$ cat src/rtl/ack_responder.sv
// ack_responder
//   Acknowledges in-order packets after a fixed delay. A packet that repeats
//   the previous sequence number is a duplicate. Its ack is sent again,
//   because the first ack was probably lost. Any other packet is ignored and
//   counted as dropped. Packets that arrive while an ack is pending are also
//   dropped; they are never queued.
//
//   Optional feature (macro ACK_RESPONDER_DROP_EN): every dropEvery-th SEND
//   cycle keeps ackOut low and counts the suppressed ack in ackDropCnt. This
//   models a lossy ack channel. Without the macro, ackDropCnt is tied to 0.
//
// Parameters
//   ackDelay   cycles between packet acceptance and its ack (1..255)
//   dropEvery  ack-suppression period, used only with the macro (2..255)
//
// Ports
//   clk         rising-edge clock
//   rst         synchronous active-high reset
//   pktIn       one-cycle strobe per arriving packet
//   pktSeq      sequence number of the arriving packet
//   ackOut      one-cycle acknowledgment pulse
//   ackSeq      sequence number being acknowledged (holds between acks)
//   busy        high whenever the FSM is not IDLE
//   rxCnt       new in-order packets accepted
//   dupCnt      duplicates re-acknowledged
//   dropCnt     packets ignored
//   ackDropCnt  acks suppressed (macro builds only)
module ack_responder #(
  parameter int unsigned ackDelay  = 3,
  parameter int unsigned dropEvery = 4
) (
  input  logic        clk,
  input  logic        rst,
  input  logic        pktIn,
  input  logic [7:0]  pktSeq,
  output logic        ackOut,
  output logic [7:0]  ackSeq,
  output logic        busy,
  output logic [31:0] rxCnt,
  output logic [31:0] dupCnt,
  output logic [31:0] dropCnt,
  output logic [31:0] ackDropCnt
);

  if (ackDelay < 1 || ackDelay > 255) begin : g_bad_delay
    $error("ack_responder: ackDelay out of range 1..255");
  end
  if (dropEvery < 2 || dropEvery > 255) begin : g_bad_drop
    $error("ack_responder: dropEvery out of range 2..255");
  end

  localparam logic [7:0] DELAY_LOAD = 8'(ackDelay - 1);

  typedef enum logic [1:0] {
    IDLE = 2'd0,
    PROC = 2'd1,
    SEND = 2'd2
  } state_t;

  state_t      state, stateNext;
  logic [7:0]  expSeq, expSeqNext;
  logic [7:0]  delayCnt, delayCntNext;
  logic [7:0]  ackSeqR, ackSeqNext;
  logic [31:0] rxCntR, rxCntNext;
  logic [31:0] dupCntR, dupCntNext;
  logic [31:0] dropCntR, dropCntNext;
  logic        isNew, isDup;
  logic        suppress;

  // Duplicate detection uses the same mod-256 arithmetic as expSeq.
  // That makes 255 a duplicate when expSeq has wrapped to 0. Before the
  // first accepted packet there is nothing to re-acknowledge.
  assign isNew = (pktSeq == expSeq);
  assign isDup = (rxCntR != '0) && (pktSeq == expSeq - 8'd1);

`ifdef ACK_RESPONDER_DROP_EN
  localparam logic [7:0] DROP_LAST = 8'(dropEvery - 1);

  logic [7:0]  sendCnt;
  logic [31:0] ackDropCntR;

  // sendCnt counts completed SENDs modulo dropEvery. Its last value marks
  // the SEND whose ack is swallowed.
  assign suppress = (sendCnt == DROP_LAST);

  always_ff @(posedge clk) begin
    if (rst) begin
      sendCnt     <= '0;
      ackDropCntR <= '0;
    end else if (state == SEND) begin
      if (suppress) begin
        sendCnt     <= '0;
        ackDropCntR <= ackDropCntR + 32'd1;
      end else begin
        sendCnt <= sendCnt + 8'd1;
      end
    end
  end

  assign ackDropCnt = ackDropCntR;
`else
  assign suppress   = 1'b0;
  assign ackDropCnt = '0;
`endif

  always_ff @(posedge clk) begin
    if (rst) begin
      state    <= IDLE;
      expSeq   <= '0;
      delayCnt <= '0;
      ackSeqR  <= '0;
      rxCntR   <= '0;
      dupCntR  <= '0;
      dropCntR <= '0;
    end else begin
      state    <= stateNext;
      expSeq   <= expSeqNext;
      delayCnt <= delayCntNext;
      ackSeqR  <= ackSeqNext;
      rxCntR   <= rxCntNext;
      dupCntR  <= dupCntNext;
      dropCntR <= dropCntNext;
    end
  end

  always_comb begin
    stateNext    = state;
    expSeqNext   = expSeq;
    delayCntNext = delayCnt;
    ackSeqNext   = ackSeqR;
    rxCntNext    = rxCntR;
    dupCntNext   = dupCntR;
    dropCntNext  = dropCntR;

    unique case (state)
      IDLE: begin
        if (pktIn) begin
          if (isNew) begin
            rxCntNext    = rxCntR + 32'd1;
            expSeqNext   = expSeq + 8'd1;
            ackSeqNext   = pktSeq;
            delayCntNext = DELAY_LOAD;
            stateNext    = PROC;
          end else if (isDup) begin
            dupCntNext   = dupCntR + 32'd1;
            ackSeqNext   = pktSeq;
            delayCntNext = DELAY_LOAD;
            stateNext    = PROC;
          end else begin
            dropCntNext = dropCntR + 32'd1;
          end
        end
      end
      PROC: begin
        if (pktIn) begin
          dropCntNext = dropCntR + 32'd1;
        end
        // The counter holds at 0 for one cycle before SEND. The ack
        // therefore lands ackDelay edges after the accepting edge.
        if (delayCnt == '0) begin
          stateNext = SEND;
        end else begin
          delayCntNext = delayCnt - 8'd1;
        end
      end
      SEND: begin
        if (pktIn) begin
          dropCntNext = dropCntR + 32'd1;
        end
        stateNext = IDLE;
      end
      default: begin
        stateNext = IDLE;
      end
    endcase
  end

  assign ackOut  = (state == SEND) && !suppress;
  assign busy    = (state != IDLE);
  assign ackSeq  = ackSeqR;
  assign rxCnt   = rxCntR;
  assign dupCnt  = dupCntR;
  assign dropCnt = dropCntR;

endmodule

$ cat config.mk
export PLATFORM = ihp-sg13g2
export DESIGN_NAME = ack_responder
export DESIGN_NICKNAME = d
export VERILOG_FILES = /design/src/rtl/ack_responder.sv
export SDC_FILE = /design/constraint.sdc
export NUM_CORES = 1
export LEC_CHECK = 0
export BUFFER_PORTS_ARGS = -buffer_cell sg13g2_buf_4
export CORE_ASPECT_RATIO = 1.25
export CORE_MARGIN = 20
export CORE_UTILIZATION = 49
export DETAILED_ROUTE_END_ITERATION = 16
export HOLD_SLACK_MARGIN = 0.05
export PLACE_DENSITY_LB_ADDON = 0.1
export SYNTH_ARGS = -nofsm -noshare
export SYNTH_HDL_FRONTEND = slang
export SYNTH_SLANG_ARGS = --single-unit
$ cat constraint.sdc
create_clock -name clk -period 1.8 [get_ports clk]
set_input_delay 0 -clock clk [delete_from_list [all_inputs] [get_ports clk]]
set_output_delay 0 -clock clk [all_outputs]
set_load 0.03 [all_outputs]
==> results of run 1 <==
==> registers in the layout, indices dropped and copies added, names as in the netlist <==
signal,count
dropCnt,32
dupCnt,32
rxCnt,32
ackSeq,8
delayCnt,8
expSeq,8
state,2
==> stage by stage <==
stage / setup WS [ns] / TNS (ns)
finish: 0.04398 / 0
global route: -0.08179 / -0.7066
CTS: 0.001053 / 0
detailed placement: -0.1024 / -0.7689
global placement: -0.002378 / -0.002378
floorplan: 0.009209 / 0
==> cell usage after synthesis, drive strengths merged <==
master  instances
and3            9
or4             2
nand3          28
o21ai          45
or2             5
mux2            1
nor4           17
nand2b          6
nor2           91
inv            20
nand4          30
tiehi           1
nor2b           8
a22oi           1
xnor2          39
xor2           39
or3            22
and4           12
nor3           11
buf            74
a21o            4
nand2          62
dfrbpq        122
and2           22
a221oi          3
tielo           1
nand3b         14
a21oi          62
==> power by group <==
group          switching (W)  total, W  internal, W
registers         0.00000562   0.00369      0.00368
clock network        0.00103   0.00367      0.00264
logic               0.000148  0.000201    0.0000529
total                0.00119   0.00756      0.00637
==> critical path: stages (launching register included) <==
cell and delay, ns:
dfrbpq_2 0.20, or4_1 0.27, nor4_2 0.18, nor4_2 0.10, or2_1 0.15, nor4_2 0.20
buf_2 0.15, nand3_1 0.13, buf_1 0.10, xor2_1 0.09, nor2_1 0.05
==> what timing repair did <==
item / 4_1_cts / 5_1_grt
gates resized for setup: 4 / 31
setup buffers: 2 / 18
pin swaps: 2 / 28
hold buffers: 9 / 0
endpoints found under the hold margin: 36 / 0
endpoints found under the setup margin: 16 / 83
==> cell type report <==
cell class	instances	area [sq um]
clock inverter	6	32.66
fill	1132	6800
tie	154	1118
sequential	122	5988
inverter	20	108.9
timing repair buffer	242	2785
clock buffer	49	1504
multi-input combinational	533	5505
==> cells by family (layout without fill, tap and decap cells) <==
logic type | after synthesis | count (layout) | share of synthesized area
buffers and inverters | 94 | 317 | 0.05967
multiplexers | 1 | 1 | 0.001495
AND/OR/NAND/NOR | 339 | 339 | 0.2630
flip-flops | 122 | 122 | 0.4926
XOR/XNOR | 78 | 78 | 0.09332
other | 2 | 154 | 0.001196
AO/OA/AOI/OAI | 115 | 115 | 0.08868
==> routing by layer <==
layer | wire length [um] | global-route usage
Metal5 | 0 | 0
Metal4 | 752 | 0.0005919
Metal3 | 10440 | 0.1236
Metal2 | 14760 | 0.2502
==> placed cells by master (no fill, tap or decap), types with 36 or more instances in the layout <==
cell      Yosys  final
buf_1        59     92
a21oi_1      62     60
buf_8         2     36
nand2_1      62     60
tiehi         1    122
dfrbpq_1    122    116
xor2_1       39     39
o21ai_1      45     45
xnor2_1      39     39
buf_4         4    119
nor2_1       91     85
==> how the worst min path moves through the flow <==
stage / slack, ns / startpoint / endpoint
floorplan: 0.11 / pktSeq[0] / ackSeq[0]
global placement: 0.18 / rst / delayCnt[3]
CTS: 0.09 / pktIn / rxCnt[23]
finish: 0.09 / pktIn / rxCnt[23]
detailed placement: 0.17 / rst / delayCnt[3]
global route: 0.1 / pktIn / rxCnt[23]
==> results_dict.tcl, run 1 <==
set metrics [dict create \
    r2r_start "expSeq[3]" \
    synth_area_per_cell_sq_um 16.16 \
    placed_area_sq_um 15070 \
    status "finished with violations" \
    vias 6164 \
    failed_checks "max-fanout violations" \
    rsz0062_at_grt "true" \
    timing.rr.end "dupCnt[23]" \
    vdd_drop_max_uv 11260 \
    grt_pass1_vias 6040 \
    grt_usage 0.08927 \
    nets 1133 \
    area_growth_pct 40.45 \
    htree_levels 5 \
    syn_inst 751 \
    clkTransAtPathRegs_ns 0.02 \
    cts_made_buffers 49 \
    drt_wl_total_um 25950 \
    cp-startpoint "expSeq[3]" \
    wl_per_cell_um 23.04 \
    critPathKind "register to register" \
    remaining_drc_errors 0 \
    cp.required_ns 2.04 \
    regToRegSetupSlack_ns 0.04 \
    cts_max_path_buffers 3 \
    tightestPinTransition_ns 0.2769 \
    dieWidth_um 180.7 \
    finalPower_w 0.007561 \
    finalCritPeriodShare 0.9756 \
    synth_area_leader_cell "dfrbpq_1" \
    drive_gt1_frac 0.1945 \
    rows 45 \
    drt_iter0_markers 277 \
    dr.pass1.iters 4 \
    tritoncts "built" \
    antenna_found_initial 0 \
    end_kind "register" \
    clock_latency_ns 0.36 \
    reg2regPathDepth 10 \
    die_h_um 215.9 \
    grt_overflow 0 \
    critPathMaxFanout 5 \
    drv_cap 0 \
    placed_cells 1042 \
    leakage_nw 542.7 \
    vias_per_cell 5.474 \
    final_max_slew_viol_count 0 \
    num_antenna_cells 0 \
    ys_warn_count 1 \
    setup_viol 0 \
    hold_depth 7 \
    crit_arrival_ns 2.00 \
    cts_num_sinks 122 \
    yosys-top-cells-area "dfrbpq_1 (49%), nor2_1 (5.4%), xnor2_1 (4.7%)" \
    skew_ns 0.004049 \
    ios 149 \
    fmax_mhz 569.5 \
    synthDominantCellAreaShare 0.4926 \
    whs_ns 0.09311 \
    period_needed_ns 1.756 \
    synth_seq_area_share 0.4926 \
    n_tap_cell 0 \
    synth_area_sq_um 12130 \
    yosys.cell_types.count 33 \
    powerDensity_nw_per_um2 443.7 \
    drv_fanout 1 \
    hp-class "primary input to register" \
    synth_seq_cells 122 \
    instances_no_fill 1126 \
    grt_pass1_wl_um 40330 \
    start_util 0.5089 \
    cp-start-kind "register" \
    drtAntennaViolNets 0 \
    max-slew-margin-rel 0.8896 \
    core_area_sq_um 23840 \
    gp_congestion 0.5730 \
    hold_viol 0 \
    cp-endpoint "dupCnt[23]" \
    final_area_sq_um 17040 \
    dp_hpwl_um 20270 \
    root_buffer "buf_8" \
    fin_util 0.7148 \
    grt_max_degree 17 \
    numPortBuffers 116 \
    dieArea_sq_um 39030 \
]
No activity file was read; power rests on OpenSTA's default activity.
==> run 2: changes to the inputs <==
Settings changed: BUFFER_PORTS_ARGS -buffer_cell sg13g2_buf_4 to -buffer_cell sg13g2_buf_2.
==> run 2 against run 1 <==
The run still ends with max-fanout violations unresolved. Non-clock buffer count fell by 10. Wire length rose by 0.49%. Cell count fell by 0.89%. Power rose by 0.11%. Sequential power barely moved.
==> results_dict.tcl, run 2 (same netlist as run 1, synthesis figures left out) <==
set metrics [dict create \
    powerDensity_nw_per_um2 459.1 \
    antenna_found_initial 0 \
    wl_metal3_um 10400 \
    remaining_drc_errors 0 \
    wl_per_cell_um 23.36 \
    leakage_nw 563.0 \
    skew_ns 0.01585 \
    cp-start-kind "register" \
    setup_viol 0 \
    cts_num_sinks 122 \
    fmax_mhz 572.9 \
    dieWidth_um 180.7 \
    core_area_sq_um 23840 \
    cts_max_path_buffers 3 \
    gp_congestion 0.5756 \
    dieArea_sq_um 39030 \
    vias_per_cell 5.440 \
    drv_cap 0 \
    ios 149 \
    dr.pass1.iters 5 \
    finalCritPeriodShare 0.9697 \
    start_util 0.5089 \
    crit_arrival_ns 1.98 \
    drive_gt1_frac 0.2097 \
    num_antenna_cells 0 \
    drtAntennaViolNets 0 \
    dp_hpwl_um 19750 \
    regToRegSetupSlack_ns 0.05 \
    n_tap_cell 0 \
    grt_pass1_wl_um 40110 \
    end_kind "register" \
    grt_usage 0.08826 \
    area_growth_pct 35.88 \
    hp-class "primary input to register" \
    max-slew-margin-rel 0.8920 \
    grt_max_degree 17 \
    htree_levels 5 \
    tightestPinTransition_ns 0.2708 \
    rsz0062_at_grt "true" \
    tritoncts "built" \
    cp-endpoint "rxCnt[31]" \
    grt_overflow 0 \
    nets 1123 \
    drt_wl_total_um 26070 \
    rows 45 \
    failed_checks "max-fanout violations" \
    vdd_drop_max_uv 8605 \
    final_max_slew_viol_count 0 \
    timing.rr.end "rxCnt[31]" \
    die_h_um 215.9 \
    reg2regPathDepth 11 \
    layout_commonest_cell "buf_2" \
    cts_made_buffers 49 \
    drv_fanout 1 \
    wl_metal2_um 15070 \
    clock_latency_ns 0.37 \
    cp.required_ns 2.04 \
    clkTransAtPathRegs_ns 0.02 \
    wl_metal4_um 598 \
    cp-startpoint "expSeq[3]" \
    status "finished with violations" \
    root_buffer "buf_8" \
    numPortBuffers 116 \
    placed_area_sq_um 14380 \
    final_area_sq_um 16490 \
    setup_tns_ns 0 \
    vias 6071 \
    hold_viol 0 \
    grt_pass1_vias 6097 \
    critPathMaxFanout 5 \
    period_needed_ns 1.745 \
    drt_iter0_markers 273 \
    r2r_start "expSeq[3]" \
    layout_common_cells "buf_2 (133), tiehi (122), dfrbpq_1 (113)" \
    critPathKind "register to register" \
]
[run 2: cell types whose count changed in the layout (fill, tap and decap cells not counted), sizes merged]
cell  change
buf      -10
[run 2: how the worst min path moves through the flow]
stage / slack, ns / startpoint / cells past startpoint / end
2_1_floorplan: 0.11 / pktSeq[0] / 2 / ackSeq[0]
3_3_place_gp: 0.20 / rst / 2 / delayCnt[4]
3_5_place_dp: 0.19 / rst / 2 / delayCnt[3]
4_1_cts: 0.1 / pktIn / 7 / dropCnt[30]
5_1_grt: 0.1 / pktIn / 6 / rxCnt[0]
6_report: 0.09 / pktIn / 6 / rxCnt[0]
[run 2: area by class of cell]
class,count,area [sq um]
Timing Repair Buffer,232,2157
Clock buffer,49,1504
Tie cell,154,1118
Sequential cell,122,5993
Fill cell,1156,7356
Clock inverter,6,32.66
Multi-Input combinational cell,533,5572
Inverter,20,108.9
[run 2: power breakdown]
| group | switching, W | total, W | internal [W] |
|---|---|---|---|
| Combinational | 0.000148 | 0.000198 | 0.0000496 |
| Clock | 0.00104 | 0.00368 | 0.00264 |
| Sequential | 0.00000479 | 0.00369 | 0.00368 |
| Total | 0.00120 | 0.00757 | 0.00637 |
[run 2: metal layers]
layer	part of all wire	GRT usage
Metal3	0.40	0.1277
Metal2	0.58	0.2405
Metal5	0	0
Metal4	0.023	0
[run 2: repair_timing]
item                                   in CTS  in global routing
setup buffers                               4                 19
setup endpoints to repair                  38                 85
hold buffers                                9                  0
gates resized for setup                     6                 45
endpoints found under the hold margin      29                  0
pin swaps                                   4                 35
[run 2: critical path: stages, from the launching register on]
cell and delay (ns):
dfrbpq_2 0.21, buf_2 0.10, xnor2_1 0.10, nand4_1 0.17, nor3_2 0.14, nand4_1 0.16, buf_2 0.13, nor4_2 0.13
nand4_1 0.14, buf_2 0.12, or3_1 0.14, a21oi_2 0.07
[run 2: stage by stage]
stage / setup WS [ns] / total power [W] / cells / hold WS, ns / util
detailed placement: -0.09435 / 0.003886 / 1029 / 0.1885 / 0.6030
global placement: -0.03210 / 0.003884 / 1029 / 0.1966 / 0.6030
global route: -0.07810 / 0.007769 / 1116 / 0.09745 / 0.6915
finish: 0.05457 / 0.007569 / 1116 / 0.08752 / 0.6915
CTS: -0.0007065 / 0.007586 / 1097 / 0.09934 / 0.6758
floorplan: 0.009209 / 0.003854 / 903 / 0.1104 / -
==> run 3: changes to the inputs <==
Settings changed: PLACE_DENSITY set to 0.81, PLACE_DENSITY_LB_ADDON 0.1 to unset.
==> run 3 against run 2 <==
The flow still finishes with violations (max-fanout violations). Die area unchanged. Cell count increased by 0.72%. Clock skew decreased by 0.0084 ns. Non-clock buffer count increased by 8. Sequential share of layout area increased by 0.31 points. Via count decreased by 0.16%. Critical path type unchanged.
==> results_dict.tcl, run 3 (same netlist as run 1, synthesis figures left out) <==
set metrics [dict create \
    powerDensity_nw_per_um2 461.7 \
    period_needed_ns 1.741 \
    hold_viol 0 \
    crit_top_cell "a21oi_1" \
    critPathMaxFanout 8 \
    cp-endpoint "dropCnt[4]" \
    dr.pass1.iters 5 \
    setup_viol 0 \
    core_area_sq_um 23840 \
    regArea_sq_um 5997 \
    leakage_nw 569.6 \
    cts_max_path_buffers 3 \
    p_int_w 0.006368 \
    cp.required_ns 2.04 \
    drive_gt1_frac 0.1886 \
    tightestPinTransition_ns 0.2644 \
    critPathSlowestCell "nor4_2" \
    skew_ns 0.007430 \
    wl_metal4_um 578 \
    clock_latency_ns 0.36 \
    htree_levels 5 \
    grt_usage 0.08588 \
    cp-startpoint "expSeq[1]" \
    p_comb_frac 0.026 \
    cpPeakStageDelay_ns 0.22 \
    layout_common_cells "buf_2 (127), tiehi (122), dfrbpq_1 (111)" \
    vias 6061 \
    path_cells "nor4_2, buf_1, a21oi_1, nor4_2, nor2_1, a21oi_1, nor2_1, buf_2, buf_1, o21ai_1, a21oi_1" \
    finalWorstSetupSlack_ns 0.05945 \
    ios 149 \
    dp_hpwl_um 18880 \
    dieWidth_um 180.7 \
    vias_per_cell 5.392 \
    grt_pass1_wl_um 38870 \
    wl_metal3_um 10340 \
    layout_commonest_cell "buf_2" \
    wl_metal2_um 14330 \
    grt_overflow 0 \
    area_growth_pct 34.81 \
    grt_max_degree 17 \
    rsz0062_at_grt "true" \
    reg2regPathDepth 11 \
    seqPwrFrac 0.488 \
    place_ws_ns -0.05620 \
    crit_arrival_ns 1.98 \
    multi_input_area_sq_um 5490 \
    antenna_found_initial 0 \
    finalPower_w 0.007552 \
    r2r_start "expSeq[1]" \
    drt_wl_total_um 25250 \
    rows 45 \
    num-fill-cells 1147 \
    fmax_mhz 574.5 \
    crit_buf_inv 3 \
    p_clk_frac 0.486 \
    swShare 0.1567 \
    status "finished with violations" \
    regToRegSetupSlack_ns 0.06 \
    timing.rr.end "dropCnt[4]" \
    end_kind "register" \
    grt_pass1_vias 5982 \
    drt_iter0_markers 275 \
    remaining_drc_errors 0 \
    clkTransAtPathRegs_ns 0.02 \
    cts_made_buffers 49 \
    tritoncts "built" \
    numPortBuffers 116 \
    cts_num_sinks 122 \
    drv_fanout 1 \
    wl_per_cell_um 22.46 \
    vdd_drop_max_uv 10150 \
    max-slew-margin-rel 0.8946 \
    dieArea_sq_um 39030 \
    drtAntennaViolNets 0 \
    num_antenna_cells 0 \
    drv_cap 0 \
    cp-start-kind "register" \
    die_h_um 215.9 \
    p_sw_w 0.001184 \
    failed_checks "max-fanout violations" \
    finalCritPeriodShare 0.9670 \
    fin_util 0.6861 \
    nets 1131 \
    critPathKind "register to register" \
    gp_congestion 0.5525 \
    path_depth 11 \
    final_max_slew_viol_count 0 \
    cpLargestDelayFamily "simple AND/OR/NAND/NOR gates" \
    hp-class "primary input to register" \
    root_buffer "buf_8" \
    n_tap_cell 0 \
    start_util 0.5089 \
]
## run 3: through the flow
stage                     TNS [ns]  std cells  hold WS, ns  instance area, sq um
after floorplan                  0        903       0.1104                 13260
after global placement     -0.1646       1039       0.1862                 14390
after detailed placement   -0.5608       1039       0.1843                 14390
after CTS                        0       1103       0.1054                 16080
after global routing       -0.2433       1124       0.1351                 16360
final                            0       1124       0.1228                 16360
## run 3: power by group through the flow
stage          Sequential [W]  Clock (W)  Combinational [W]
6_report              0.00369    0.00367           0.000196
5_1_grt               0.00369    0.00385           0.000217
4_1_cts               0.00369    0.00371           0.000182
3_5_place_dp          0.00371          0           0.000169
3_3_place_gp          0.00371          0           0.000168
2_1_floorplan         0.00372          0           0.000137
## run 3: worst register-to-register path, stage by stage (launching register included)
cell and delay [ns]:
dfrbpq_2 0.21, nor4_2 0.22, buf_1 0.12, a21oi_1 0.07
nor4_2 0.19, nor2_1 0.11, a21oi_1 0.14, nor2_1 0.13
buf_2 0.15, buf_1 0.10, o21ai_1 0.09, a21oi_1 0.08
## run 3: metal layers
metal,share of wire,track usage
Metal5,0.00012,0
Metal3,0.41,0.1258
Metal4,0.023,0.001302
Metal2,0.57,0.2306
## run 3: repair_timing
action	CTS	global route
pin swaps	1	25
endpoints found under the hold margin	35	0
setup endpoints to repair	23	79
gates cloned	0	0
hold buffers	9	0
resized for setup	3	26
setup buffers	0	21
## run 3: area by class of cell
type / instances / share of cell area
Inverter: 20 / 0.006656
Tie cell: 154 / 0.06833
Clock buffer: 49 / 0.09196
Timing Repair Buffer: 240 / 0.1288
Multi-Input combinational cell: 533 / 0.3357
Sequential cell: 122 / 0.3666
Clock inverter: 6 / 0.001997
## run 3: worst min path at each step
stage,from,to,slack [ns],cells past startpoint
after floorplan,pktSeq[0],ackSeq[0],0.11,2
after CTS,pktIn,rxCnt[23],0.11,7
final,pktIn,rxCnt[23],0.12,7
after global placement,rst,delayCnt[3],0.19,2
after global routing,pktIn,rxCnt[23],0.14,7
after detailed placement,rst,delayCnt[3],0.18,2
